==> config.mk <==
export PLATFORM = asap7
export DESIGN_NAME = gate_share_sched
export DESIGN_NICKNAME = d
export VERILOG_FILES = /design/src/rtl/gate_share_pkg.sv /design/src/rtl/gate_share_sched_rr_pick.sv /design/src/rtl/gate_share_sched.sv
export SDC_FILE = /design/constraint.sdc
export NUM_CORES = 1
export LEC_CHECK = 0
export BUFFER_PORTS_ARGS = -buffer_cell BUFx4_ASAP7_75t_R
export CORE_MARGIN = 2
export CORE_UTILIZATION = 52
export CORNER = TC
export DETAILED_ROUTE_END_ITERATION = 10
export PLACE_DENSITY_LB_ADDON = 0.25
export RECOVER_POWER = 50
export SLEW_MARGIN = 20
export SYNTH_ARGS = -nofsm -noshare
export SYNTH_HDL_FRONTEND = slang
export SYNTH_HIERARCHICAL = 1
export SYNTH_MINIMUM_KEEP_SIZE = 0
export SYNTH_SLANG_ARGS = --single-unit
==> constraint.sdc <==
# times in ps, capacitances in fF
create_clock -name clk -period 375 [get_ports clk]
set_input_delay 18.75 -clock clk [delete_from_list [all_inputs] [get_ports clk]]
set_output_delay 18.75 -clock clk [all_outputs]
set_load 10 [all_outputs]
==> src/rtl/gate_share_pkg.sv <==
// Shared definitions for the gate_share_sched scheduler family:
// FSM state encoding and default configuration constants.
package gate_share_pkg;

   // Default number of requesters and settle interval (cycles).
   localparam int unsigned DEF_N      = 4;
   localparam int unsigned DEF_SETTLE = 2;

   // Scheduler FSM state encoding.
   typedef logic [1:0] state_t;
   localparam state_t ST_IDLE    = 2'd0;
   localparam state_t ST_SETTLE  = 2'd1;
   localparam state_t ST_CAPTURE = 2'd2;

endpackage

==> src/rtl/gate_share_sched_rr_pick.sv <==
// rr_pick: combinational round-robin selector. Returns the first set
// request bit at or above ptr, wrapping around to bit 0.
module rr_pick
   import gate_share_pkg::*;
#(
   parameter int unsigned N   = DEF_N,
   parameter int unsigned IDW = $clog2(N)
) (
   input  logic [N-1:0]   req,
   input  logic [IDW-1:0] ptr,
   output logic           valid,
   output logic [IDW-1:0] id
);

   // Scan N positions starting at ptr; the first hit wins.
   always_comb begin
      int unsigned k;
      valid = 1'b0;
      id    = '0;
      k     = 0;
      for (int unsigned i = 0; i < N; i++) begin
         k = int'(ptr) + i;
         if (k >= N) k = k - N;
         if (!valid && req[k[IDW-1:0]]) begin
            valid = 1'b1;
            id    = k[IDW-1:0];
         end
      end
   end

endmodule

==> src/rtl/gate_share_sched.sv <==
// gate_share_sched: time-shares one external gate_and cell among N
// requesters. A round-robin winner's operands are driven onto the cell
// for SETTLE cycles, the cell output is sampled, and the result is
// returned with a one-cycle gnt/rsp_valid pulse.
// Optional feature: define GATE_SHARE_SELFCHECK_EN to compare each sample
// against the driven a&b and raise a sticky err on mismatch (incl. x/z).
module gate_share_sched
   import gate_share_pkg::*;
#(
   parameter int unsigned N      = DEF_N,
   parameter int unsigned SETTLE = DEF_SETTLE
) (
   input  logic                 clk,
   input  logic                 rst,
   input  logic [N-1:0]         req,
   input  logic [N-1:0]         a,
   input  logic [N-1:0]         b,
   output logic [N-1:0]         gnt,
   output logic                 rsp_valid,
   output logic [$clog2(N)-1:0] rsp_id,
   output logic                 rsp_data,
   output logic                 busy,
   output logic                 gate_inp1,
   output logic                 gate_inp2,
   input  logic                 gate_out,
   output logic                 err
);

   localparam int unsigned IDW = $clog2(N);
   localparam int unsigned CW  = $clog2(SETTLE + 1);

   state_t         state;
   logic [CW-1:0]  cnt;
   logic [IDW-1:0] id_q;
   logic [IDW-1:0] ptr;
   logic           pick_valid;
   logic [IDW-1:0] pick_id;
   logic           last_settle;

   rr_pick #(
      .N   (N),
      .IDW (IDW)
   ) u_pick (
      .req   (req),
      .ptr   (ptr),
      .valid (pick_valid),
      .id    (pick_id)
   );

   assign busy        = (state != ST_IDLE);
   assign last_settle = (state == ST_SETTLE) && (cnt == CW'(1));

   // Scheduler FSM. gate_inp1/2 double as the latched operand pair: they
   // are loaded at selection, held through SETTLE and cleared on capture.
   always_ff @(posedge clk) begin
      if (rst) begin
         state     <= ST_IDLE;
         cnt       <= '0;
         id_q      <= '0;
         ptr       <= '0;
         gnt       <= '0;
         rsp_valid <= 1'b0;
         rsp_id    <= '0;
         rsp_data  <= 1'b0;
         gate_inp1 <= 1'b0;
         gate_inp2 <= 1'b0;
      end else begin
         gnt       <= '0;
         rsp_valid <= 1'b0;
         case (state)
            ST_IDLE: begin
               if (pick_valid) begin
                  id_q      <= pick_id;
                  gate_inp1 <= a[pick_id];
                  gate_inp2 <= b[pick_id];
                  cnt       <= CW'(SETTLE);
                  state     <= ST_SETTLE;
               end
            end
            ST_SETTLE: begin
               cnt <= cnt - CW'(1);
               if (last_settle) begin
                  rsp_data  <= gate_out;
                  rsp_valid <= 1'b1;
                  gnt       <= N'(1) << id_q;
                  rsp_id    <= id_q;
                  gate_inp1 <= 1'b0;
                  gate_inp2 <= 1'b0;
                  state     <= ST_CAPTURE;
               end
            end
            ST_CAPTURE: begin
               ptr   <= (id_q == IDW'(N - 1)) ? '0 : id_q + IDW'(1);
               state <= ST_IDLE;
            end
            default: state <= ST_IDLE;
         endcase
      end
   end

`ifdef GATE_SHARE_SELFCHECK_EN
   // Sticky self-check. The compare is evaluated on the same edge that
   // captures the sample, so err is already high during the CAPTURE cycle.
   always_ff @(posedge clk) begin
      if (rst) begin
         err <= 1'b0;
      end else if (last_settle && (gate_out !== (gate_inp1 & gate_inp2))) begin
         err <= 1'b1;
      end
   end
`else
   assign err = 1'b0;
`endif

endmodule

==> impl_summary.log, run 1 <==
INFO  metric outcome = complete, no violations
INFO  metric worst_r2r_endpoint = gate_inp2$_SDFFE_PP0P_
INFO  metric cp.arrival = 330 ps
INFO  metric wl_m2 = 81 µm
INFO  metric via_count = 966
INFO  metric synth-seq-area-share = 0.3909
INFO  metric grt_max_degree = 12
INFO  metric yosys_register_bits = 18
INFO  metric worstMarginPinSlew = 100.7 ps
INFO  metric die_x = 9.081 µm
INFO  metric dpl_hpwl = 201.1 µm
INFO  metric clock_path_buffers = 2
INFO  metric final_critical_path_setup_slack = 81.69 ps
INFO  metric finish.net_count = roughly 150
INFO  metric violation_count_after_the_first_detailed_route_iteration = 21
INFO  metric port-buffer-count = 25
INFO  metric detailed_routing_iteration_count_for_the_pre_antenna_repair_pass = 2
INFO  metric post-cts-setup-buffers = 0
INFO  metric netlist_instances = 114
INFO  metric crit_type = flip-flop to flip-flop
INFO  metric p_leak = 14.15 nW
INFO  metric floorplan.initialDensity = 0.5502
INFO  metric grt_pass1_wl = between 300 and 400 µm
INFO  metric tritoncts = done
INFO  metric relSlewSlack = 0.6853
INFO  metric cp-end-kind = flip-flop
INFO  metric drv_slew = 0
INFO  metric timing.rr.start = ptr[0]$_SDFFE_PP0P_
INFO  metric synth.yosys.warnings = 33
INFO  metric clkLatencyLatePin = 45 ps
INFO  metric synth.distinct_cells = 24
INFO  metric wl_per_cell = around 1.4 µm
INFO  metric fp.coreArea = about 24 µm²
INFO  metric gr-usage-all-layers = 0.03789
INFO  metric largest_clock_skew_in_the_final_design = 3.304 ps
INFO  metric cts_made_buffers = 3
INFO  metric cellPowerDensity = 7872 mW/mm²
INFO  metric worstHoldStart = gate_out
INFO  metric cts.root.buffer_cell = BUFx2
INFO  metric worst-path-max-fanout = 9
INFO  metric n_fill_cell = around 140
INFO  metric mappedNetlistNets = 129
INFO  metric drv_cap = 0
INFO  metric class_of_the_tightest_hold_or_removal_check = input pin to flip-flop
INFO  metric gp_congestion = 0.5038
INFO  metric fin_crit = about 290 ps
INFO  metric m4_wirelength = 29 µm
INFO  metric detail-route-antenna-nets = 0
INFO  metric count_of_inserted_antenna_diode_cells = 0
INFO  metric hold_critical_path_endpoint = rsp_data$_SDFFE_PP0P_
INFO  metric num_io_pins = 27
INFO  metric drive_above_1_share = 0.3650
INFO  metric worst_setup_hold_path_clk_slew = 31 ps
INFO  metric hold_path_depth = 2
INFO  metric global_route.overflow_total = 0
INFO  metric detailroute.wirelength.m3 = ~110 µm
INFO  metric cts_htree_levels = 1
INFO  metric die_h = 9.081 µm
INFO  metric pre_cts_slack = 80.22 ps
INFO  metric clock_sink_count = 18
INFO  metric area_enclosed_by_the_die_boundary = 82.46 µm²
INFO  metric postSynthAreaPerCell = around 0.12 µm²
INFO  metric final.hold.worst_slack = 9.316 ps
INFO  metric rrSetupSlack = 82 ps
INFO  metric topRoutingLayerUsed = M5
INFO  metric start_kind = flip-flop
INFO  metric max_freq = 3.409 GHz
INFO  metric vdd_ir_drop_max = 0.002958 V
INFO  metric post_drt_via_cell_ratio = 5.584
INFO  metric mappedNetlistArea = around 13 µm²
INFO  metric grt_setup_unrepaired = no
INFO  metric finalSetupViolations = 0
INFO  metric required = 411 ps
INFO  metric totalNegativeSetupSlack = 0 ps
INFO  metric layout-area-overhead-vs-synth = 22.69%
INFO  metric postRouteWirelength = between 200 and 250 µm
INFO  metric core.rowCount = 18
INFO  metric grt_pass1_vias = 940
INFO  metric min_period_over_period = 0.7822
INFO  metric worst_reg_to_reg_path_cell_count = 9
INFO  metric finalHoldViolations = 0
INFO  metric post-route-drc-count = 0
==> metrics by stage <==
stage	cell area, µm²	total power, mW	instances	utilization
6_report	16.48	0.1297	173	0.6750
3_3_place_gp	16.33	0.1020	168	0.6691
4_1_cts	16.74	0.1312	173	0.6858
5_1_grt	16.48	0.1337	173	0.6750
3_5_place_dp	16.33	0.1024	168	0.6691
2_1_floorplan	13.43	0.09451	114	-
==> per-layer routing <==
metal | up-vias | track usage
M7 | - | 0
M6 | 0 | 0
M5 | 0 | 0.01808
M4 | 22 | 0.02548
M3 | 61 | 0.07280
M2 | 475 | 0.06987
M1 | 408 | -
==> layout by cell type (no fill, tap or decap), drive strengths merged <==
cell type and count:
XOR2 1, OAI21 2, AOI21 2, NAND2 11, OR2 1, INV 31, DFFHQN 18, OR3 2
AO32 3, AOI221 1, BUF 30, NOR2 6, OR4 3, TIELO 1, OA211 13, AO21 6
AND3 5, AND2 1
==> worst max-delay path, cell delays in order, from the launching register on <==
cell      delay (ps)
DFFHQNx1          53
INVx1             19
INVx1             20
OR3x1             31
OA211x2           38
AOI21x1           37
NAND2x1           14
OA211x2           37
NOR2x1            11
AO32x1            24
==> Yosys cell counts <==
cell / number / area (µm²)
AO21x1: 6 / 0.5249
AO32x1: 3 / 0.3499
OR3x1: 2 / 0.1750
DFFHQNx1: 18 / 5.249
AND3x1: 5 / 0.4374
NAND2x1: 11 / 0.9623
OAI21x1: 2 / 0.2333
BUFx2: 4 / 0.2916
OR4x1: 2 / 0.2041
NOR2x2: 1 / 0.1458
INVx1: 29 / 1.268
BUFx6f: 2 / 0.2916
AOI221x1: 1 / 0.2041
OR4x2: 1 / 0.1166
BUFx4f: 1 / 0.1166
OR2x6: 1 / 0.1750
TIELOx1: 1 / 0.04374
AOI21x1: 2 / 0.2333
XOR2x2: 1 / 0.1604
NOR2x1: 5 / 0.4374
INVx2: 1 / 0.05832
OA211x2: 13 / 1.516
AND2x4: 1 / 0.1458
INVx4: 1 / 0.08748
==> report_power, final <==
part           switching (mW)  internal (mW)
Combinational          0.0189         0.0155
Sequential            0.00362         0.0612
Clock                  0.0174         0.0131
==> timing repair <==
item / CTS / global route
hold endpoints to repair: 3 / 0
hold buffers: 1 / 0
gates resized for setup: 0 / 0
==> state kept, by name, indices dropped and copies added (netlist names) <==
name / cells
gnt: 4
cnt: 2
id_q: 2
ptr: 2
rsp_id: 2
state: 2
gate_inp1: 1
gate_inp2: 1
rsp_data: 1
rsp_valid: 1
==> worst max path at each step <==
stage	to	startpoint	cells after the start	slack, ps
5_1_grt	gate_inp2$_SDFFE_PP0P_	ptr[0]$_SDFFE_PP0P_	9	73
4_1_cts	gate_inp2$_SDFFE_PP0P_	ptr[0]$_SDFFE_PP0P_	9	82
2_1_floorplan	gate_inp1$_SDFFE_PP0P_	ptr[1]$_SDFFE_PP0P_	10	87
6_report	gate_inp2$_SDFFE_PP0P_	ptr[0]$_SDFFE_PP0P_	9	82
3_3_place_gp	gate_inp1$_SDFFE_PP0P_	ptr[0]$_SDFFE_PP0P_	9	85
3_5_place_dp	gate_inp2$_SDFFE_PP0P_	ptr[0]$_SDFFE_PP0P_	9	80
==> area by class of cell <==
type,instances,area (µm²),share of cell area
timing repair buffer,26,2.362,0.1434
multi-input combinational,57,6.022,0.3655
inverter,31,1.414,0.08584
clock buffer,4,0.3353,0.02035
sequential,18,5.249,0.3186
tie,1,0.04374,0.002655
tap,36,1.050,0.06372
==> cell families (layout without fill, tap and decap cells) <==
group	after synthesis	in the layout	share of synthesized area
buf+inv	38	61	0.1574
simple gates	29	29	0.2085
other cells	1	1	0.003257
xor+xnor	1	1	0.01194
flops	18	18	0.3909
compound gates	27	27	0.2280
(Power assumes the default switching activity.)
==> run 2, diff against run 1 <==
--- a/config.mk
+++ b/config.mk
@@ -7,7 +7,7 @@
 export LEC_CHECK = 0
 export BUFFER_PORTS_ARGS = -buffer_cell BUFx4_ASAP7_75t_R
 export CORE_MARGIN = 2
-export CORE_UTILIZATION = 52
+export CORE_UTILIZATION = 47
 export CORNER = TC
 export DETAILED_ROUTE_END_ITERATION = 10
 export PLACE_DENSITY_LB_ADDON = 0.25
==> constraint.sdc (replaced) <==
# times in ps, capacitances in fF
create_clock -name clk -period 240 [get_ports clk]
set_input_delay 12 -clock clk [delete_from_list [all_inputs] [get_ports clk]]
set_output_delay 12 -clock clk [all_outputs]
set_load 10 [all_outputs]
==> run 2 against run 1 <==
Compared with the run above: the run now ends with negative setup slack unresolved; core utilization shrank 2.3 points; clock skew is essentially flat; register-to-register slack lost 110 ps; global-route usage is essentially flat; non-clock buffer count grew 12; fmax grew 7.4%; sequential share of layout area shrank 2.2 points; final area grew 7.5%; clock-buffer cell count is the same; clock power grew 58%; critical path type unchanged; critical endpoint unchanged; largest cell class unchanged.
==> impl_summary.log, run 2 (synthesis gave the netlist of run 1 again) <==
INFO  metric grt_max_degree = 12 (unchanged)
INFO  metric fin_crit = 273.1 ps (-20.20 ps)
INFO  metric max_freq = 3.662 GHz (+7.4%)
INFO  metric p_leak = 16.28 nW (+15%)
INFO  metric violation_count_after_the_first_detailed_route_iteration = 26 (+24%)
INFO  metric post_drt_via_cell_ratio = 5.457 (-2.3%)
INFO  metric cts_htree_levels = 1 (unchanged)
INFO  metric clkLatencyLatePin = 45 ps (about the same)
INFO  metric count_of_inserted_antenna_diode_cells = 0 (unchanged)
INFO  metric layout-area-overhead-vs-synth = 31.92%
INFO  metric hold_critical_path_endpoint = id_q[0]$_SDFFE_PP0P_
INFO  metric cp-end-kind = flip-flop
INFO  metric final_critical_path_setup_slack = -33.11 ps (-114.8 ps)
INFO  metric detail-route-antenna-nets = 0 (unchanged)
INFO  metric crit_type = flip-flop to flip-flop
INFO  metric global_route.overflow_total = 0 (unchanged)
INFO  metric gp_congestion = 0.5069 (+0.62%)
INFO  metric port-buffer-count = 25 (unchanged)
INFO  metric fp.coreArea = 27.15 µm² (+11%)
INFO  metric worstHoldStart = req[0]
INFO  metric worst_reg_to_reg_path_cell_count = 9 (unchanged)
INFO  metric gr-usage-all-layers = 0.03832 (+0.0004308)
INFO  metric cts_made_buffers = 3 (unchanged)
INFO  metric start_kind = flip-flop
INFO  metric required = 273 ps (-138 ps)
INFO  metric timing.rr.start = ptr[0]$_SDFFE_PP0P_
INFO  metric hold_path_depth = 3 (+1)
INFO  metric grt_pass1_vias = 999 (+6.3%)
INFO  metric drive_above_1_share = 0.4333 (+0.06837)
INFO  metric die_h = 9.345 µm (+2.9%)
INFO  metric die_x = 9.345 µm (+2.9%)
INFO  metric core.rowCount = 19 (+1)
INFO  metric grt_setup_unrepaired = yes
INFO  metric relSlewSlack = 0.8013 (+0.1159)
INFO  metric finish.net_count = 166 (+8.5%)
INFO  metric grt_pass1_wl = 441 µm (+12%)
INFO  metric finalHoldViolations = 0 (unchanged)
INFO  metric largest_clock_skew_in_the_final_design = 3.282 ps (-0.02170 ps)
INFO  metric layout_common_cells = INVx1 (26), DFFHQNx1 (18), BUFx4 (17)
INFO  metric area_enclosed_by_the_die_boundary = 87.33 µm² (+5.9%)
INFO  metric cts.root.buffer_cell = BUFx2
INFO  metric outcome = finished with violations
INFO  metric cp.arrival = 306 ps (-23 ps)
INFO  metric registers.top_by_ff_count = gnt
INFO  metric finalSetupViolations = 2 (+2)
INFO  metric drv_cap = 0 (unchanged)
INFO  metric final_core_utilization = 0.6525 (-0.02251)
INFO  metric vdd_ir_drop_max = 0.005010 V (+69%)
INFO  metric worst_setup_hold_path_clk_slew = 31 ps (about the same)
INFO  metric failed_checks = negative setup slack
INFO  metric postRouteWirelength = 264 µm (+10%)
INFO  metric drv_slew = 0 (unchanged)
INFO  metric min_period_over_period = 1.138 (+0.3558)
INFO  metric floorplan.initialDensity = 0.4946 (-0.05555)
INFO  metric detailed_routing_iteration_count_for_the_pre_antenna_repair_pass = 2 (unchanged)
INFO  metric largest_register_ff_count = 4 (unchanged)
INFO  metric wl_per_cell = 1.404 µm (+1.6%)
INFO  metric clock_path_buffers = 2 (unchanged)
INFO  metric post-route-drc-count = 0 (unchanged)
INFO  metric worst-path-max-fanout = 5 (-4)
INFO  metric via_count = 1,026 (+6.2%)
INFO  metric dpl_hpwl = 211.3 µm (+5.1%)
INFO  metric num_io_pins = 27 (unchanged)
INFO  metric rrSetupSlack = -33 ps (-115 ps)
INFO  metric final.hold.worst_slack = 16.57 ps (+7.251 ps)
INFO  metric cellPowerDensity = 11,700 mW/mm² (+49%)
INFO  metric layout.cells.most_common = INVx1
INFO  metric worstMarginPinSlew = 63.59 ps (-37.10 ps)
INFO  metric clock_sink_count = 18 (unchanged)
INFO  metric worst_r2r_endpoint = gate_inp2$_SDFFE_PP0P_
INFO  metric tritoncts = done
INFO  metric class_of_the_tightest_hold_or_removal_check = input pin to flip-flop
## run 2: what timing repair did
item,4_1_cts,5_1_grt
setup buffers,3,0
pin swaps,5,6
endpoints found under the hold margin,4,2
endpoints found under the setup margin,2,2
resized for setup,1,1
hold buffers,1,2
cloned,1,0
## run 2: power by group
part | internal (mW) | switching (mW)
Clock | 0.0205 | 0.0276
Combinational | 0.0271 | 0.0315
Sequential | 0.0957 | 0.00487
## run 2: how the worst max path moves through the flow
stage,start,endpoint,cells after the start
6_report,ptr[0]$_SDFFE_PP0P_,gate_inp2$_SDFFE_PP0P_,9
4_1_cts,ptr[0]$_SDFFE_PP0P_,gate_inp1$_SDFFE_PP0P_,9
2_1_floorplan,ptr[1]$_SDFFE_PP0P_,gate_inp1$_SDFFE_PP0P_,10
5_1_grt,ptr[0]$_SDFFE_PP0P_,gate_inp1$_SDFFE_PP0P_,9
3_3_place_gp,ptr[0]$_SDFFE_PP0P_,gate_inp1$_SDFFE_PP0P_,9
3_5_place_dp,ptr[0]$_SDFFE_PP0P_,gate_inp1$_SDFFE_PP0P_,9
## run 2: stage by stage
stage               cells  worst slack (ps)  power, mW  setup TNS, ps  area (µm²)
finish                188            -33.11     0.2072         -65.64       17.71
global route          188            -40.39     0.2140         -80.65       17.71
CTS                   186            -36.41     0.2083         -71.44       17.82
detailed placement    177            -49.26     0.1621         -97.74       17.01
global placement      177            -42.90     0.1614         -84.20       17.01
floorplan             114            -39.79     0.1478         -78.14       13.46
## run 2: layer usage
| metal | vias up | routed length (µm) | GRT usage |
|---|---|---|---|
| M2 | 511 | 94 | 0.07306 |
| M6 | 0 | 0 | 0 |
| M3 | 55 | 126 | 0.07312 |
| M4 | 24 | 25 | 0.02450 |
| M5 | 0 | 18 | 0.01732 |
| M7 | - | 0 | 0 |
| M1 | 436 | - | - |
## run 2: layout make-up
cell class	count	area (µm²)
clock buffers	4	0.3353
fillers	155	9.433
inverters	31	1.458
multi-input cells	58	6.138
flip-flops and latches	18	5.249
well taps	38	1.108
tie cells	1	0.04374
repair buffers	38	3.383
## run 2: critical path, cell delays in order, from the launching register on
cell	delay (ps)
DFFHQNx1	58
INVx2	13
INVx2	8
OR3x1	29
OA211x2	39
AOI21x1	30
NAND2x1	13
OA211x2	36
NOR2x1	11
AO32x1	24
==> run 3, diff against run 2 <==
--- a/config.mk
+++ b/config.mk
@@ -6,7 +6,7 @@
 export NUM_CORES = 1
 export LEC_CHECK = 0
 export BUFFER_PORTS_ARGS = -buffer_cell BUFx4_ASAP7_75t_R
-export CORE_MARGIN = 2
+export CORE_MARGIN = 1
 export CORE_UTILIZATION = 47
 export CORNER = TC
 export DETAILED_ROUTE_END_ITERATION = 10
==> run 3 against run 2 <==
Compared with the run above: the flow still finishes with violations (negative setup slack); routed wire length down 15%; sequential power about the same; cell count down 1.6%; die area down 38%; clock-buffer cell count down 1; clock skew down 0.18 ps; sequential cell count unchanged; total power down 4.4%; final area down 1.2%; non-clock buffer count down 1; hold slack worse by 12 ps; largest power group unchanged; largest cell class unchanged; highest routed layer unchanged.
==> impl_summary.log, run 3 (synthesis gave the netlist of run 1 again) <==
INFO  metric outcome = finished with violations
INFO  metric failed_checks = negative setup slack
INFO  metric port-buffer-count = 25 (unchanged)
INFO  metric cp.arrival = 316 ps (+10 ps)
INFO  metric die_x = 7.345 µm (-21%)
INFO  metric hold_critical_path_endpoint = state[1]$_SDFFE_PP0P_
INFO  metric min_period_over_period = 1.179 (+0.04063)
INFO  metric class_of_the_tightest_hold_or_removal_check = input pin to flip-flop
INFO  metric via_count = 1,018 (-0.78%)
INFO  metric finalSetupViolations = 2 (unchanged)
INFO  metric dpl_hpwl = 182.9 µm (-13%)
INFO  metric final-seq-area = 5.249 µm² (unchanged)
INFO  metric die_h = 7.345 µm (-21%)
INFO  metric cp-end-kind = flip-flop
INFO  metric finalHoldViolations = 0 (unchanged)
INFO  metric postRouteWirelength = 225 µm (-15%)
INFO  metric worst_setup_hold_path_clk_slew = 29 ps (-2 ps)
INFO  metric violation_count_after_the_first_detailed_route_iteration = 33 (+27%)
INFO  metric cts_htree_levels = 1 (unchanged)
INFO  metric crit_type = flip-flop to flip-flop
INFO  metric rrSetupSlack = -43 ps (-10 ps)
INFO  metric grt_setup_unrepaired = yes
INFO  metric worst-path-max-fanout = 8 (+3)
INFO  metric area_enclosed_by_the_die_boundary = 53.95 µm² (-38%)
INFO  metric worst_reg_to_reg_path_cell_count = 9 (unchanged)
INFO  metric clock_path_buffers = 2 (unchanged)
INFO  metric n_fill_cell = 152 (-1.9%)
INFO  metric relSlewSlack = 0.7944 (-0.006843)
INFO  metric post-route-drc-count = 0 (unchanged)
INFO  metric combined_area_of_the_multi_input_logic_cells = 6.022 µm² (-1.9%)
INFO  metric largest_register_ff_count = 4 (unchanged)
INFO  metric floorplan.initialDensity = 0.4946 (unchanged)
INFO  metric gr-usage-all-layers = 0.05570 (+0.01737)
INFO  metric gp_congestion = 0.4950 (-2.3%)
INFO  metric core.rowCount = 19 (unchanged)
INFO  metric layout.cells.most_common = INVx1
INFO  metric vdd_ir_drop_max = 0.006282 V (+25%)
INFO  metric required = 273 ps (about the same)
INFO  metric grt_pass1_wl = 379 µm (-14%)
INFO  metric fin_crit = 282.9 ps (+9.751 ps)
INFO  metric cellPowerDensity = 11,320 mW/mm² (-3.2%)
INFO  metric drv_cap = 0 (unchanged)
INFO  metric layout_common_cells = INVx1 (27), BUFx4 (20), DFFHQNx1 (18)
INFO  metric layout-area-overhead-vs-synth = 30.29%
INFO  metric drv_slew = 0 (unchanged)
INFO  metric final.hold.worst_slack = 4.446 ps (-12.12 ps)
INFO  metric totalNegativeSetupSlack = -85.43 ps (-19.79 ps)
INFO  metric start_kind = flip-flop
INFO  metric worstHoldStart = rst
INFO  metric worst_r2r_endpoint = gate_inp1$_SDFFE_PP0P_
INFO  metric global_route.overflow_total = 0 (unchanged)
INFO  metric registers.top_by_ff_count = gnt
INFO  metric cts_made_buffers = 3 (unchanged)
INFO  metric grt_max_degree = 12 (unchanged)
INFO  metric tritoncts = done
INFO  metric grt_pass1_vias = 974 (-2.5%)
INFO  metric detailed_routing_iteration_count_for_the_pre_antenna_repair_pass = 2 (unchanged)
INFO  metric worstMarginPinSlew = 65.78 ps (+2.190 ps)
INFO  metric largest_clock_skew_in_the_final_design = 3.103 ps (-0.1796 ps)
INFO  metric max_freq = 3.535 GHz (-3.4%)
INFO  metric final_critical_path_setup_slack = -42.86 ps (-9.751 ps)
INFO  metric drive_above_1_share = 0.4218 (-0.01156)
INFO  metric num_io_pins = 27 (unchanged)
INFO  metric p_leak = 16.16 nW (-0.74%)
INFO  metric finish.net_count = 164 (-1.2%)
INFO  metric post_drt_via_cell_ratio = 5.503 (+0.83%)
INFO  metric hold_path_depth = 3 (unchanged)
INFO  metric wl_per_cell = 1.216 µm (-13%)
INFO  metric fp.coreArea = 27.15 µm² (unchanged)
INFO  metric cts.root.buffer_cell = BUFx2
INFO  metric clock_sink_count = 18 (unchanged)
INFO  metric count_of_inserted_antenna_diode_cells = 0 (unchanged)
INFO  metric detail-route-antenna-nets = 0 (unchanged)
INFO  metric clkLatencyLatePin = 44 ps (about the same)
INFO  metric timing.rr.start = ptr[0]$_SDFFE_PP0P_
## run 3: cell type report
class	instances	area share
Clock buffer	3	0.01250
Timing Repair Buffer	37	0.1950
Multi-Input combinational cell	57	0.3442
Inverter	31	0.08250
Tie cell	1	0.002500
Tap cell	38	0.06333
Sequential cell	18	0.3000
## run 3: how the worst max path moves through the flow
stage / start / endpoint / slack [ps]
finish: ptr[0]$_SDFFE_PP0P_ / gate_inp1$_SDFFE_PP0P_ / -43
global route: ptr[0]$_SDFFE_PP0P_ / gate_inp1$_SDFFE_PP0P_ / -52
CTS: ptr[0]$_SDFFE_PP0P_ / gate_inp1$_SDFFE_PP0P_ / -41
detailed placement: ptr[0]$_SDFFE_PP0P_ / gate_inp1$_SDFFE_PP0P_ / -47
global placement: ptr[0]$_SDFFE_PP0P_ / gate_inp1$_SDFFE_PP0P_ / -41
floorplan: ptr[1]$_SDFFE_PP0P_ / gate_inp1$_SDFFE_PP0P_ / -40
## run 3: per-layer routing
layer | GRT usage | wire [µm]
M7 | 0 | 0
M6 | 0 | 0
M5 | 0.01728 | 11
M4 | 0.04106 | 26
M3 | 0.1059 | 108
M2 | 0.1100 | 78
## run 3: per-stage QoR
| step | total power, mW | cells | utilization | area (µm²) | setup slack (ps) |
|---|---|---|---|---|---|
| 2_1_floorplan | 0.1478 | 114 | - | 13.46 | -39.79 |
| 5_1_grt | 0.2043 | 185 | 0.6445 | 17.50 | -52.13 |
| 3_5_place_dp | 0.1628 | 179 | 0.6332 | 17.19 | -47.01 |
| 4_1_cts | 0.1988 | 183 | 0.6445 | 17.50 | -41.49 |
| 3_3_place_gp | 0.1621 | 179 | 0.6332 | 17.19 | -41.13 |
| 6_report | 0.1981 | 185 | 0.6445 | 17.50 | -42.86 |
## run 3: power by group
group	switching [mW]	total, mW	internal [mW]
Clock	0.0258	0.0389	0.0131
Sequential	0.00483	0.101	0.0957
Combinational	0.0310	0.0587	0.0277
## run 3: critical path: stages (launching register included)
cell	delay, ps
DFFHQNx1	57
INVx2	14
INVx2	11
OR3x1	30
OA211x2	37
AOI21x1	36
NAND2x1	14
OA211x2	37
NOR2x1	11
AO32x1	24
## run 3: what timing repair did
action,in CTS,in global routing
setup endpoints to repair,2,3
setup buffers,0,1
gates resized for setup,1,0
cloned,0,0
hold buffers,1,1
pin swaps,2,0
endpoints found under the hold margin,4,1
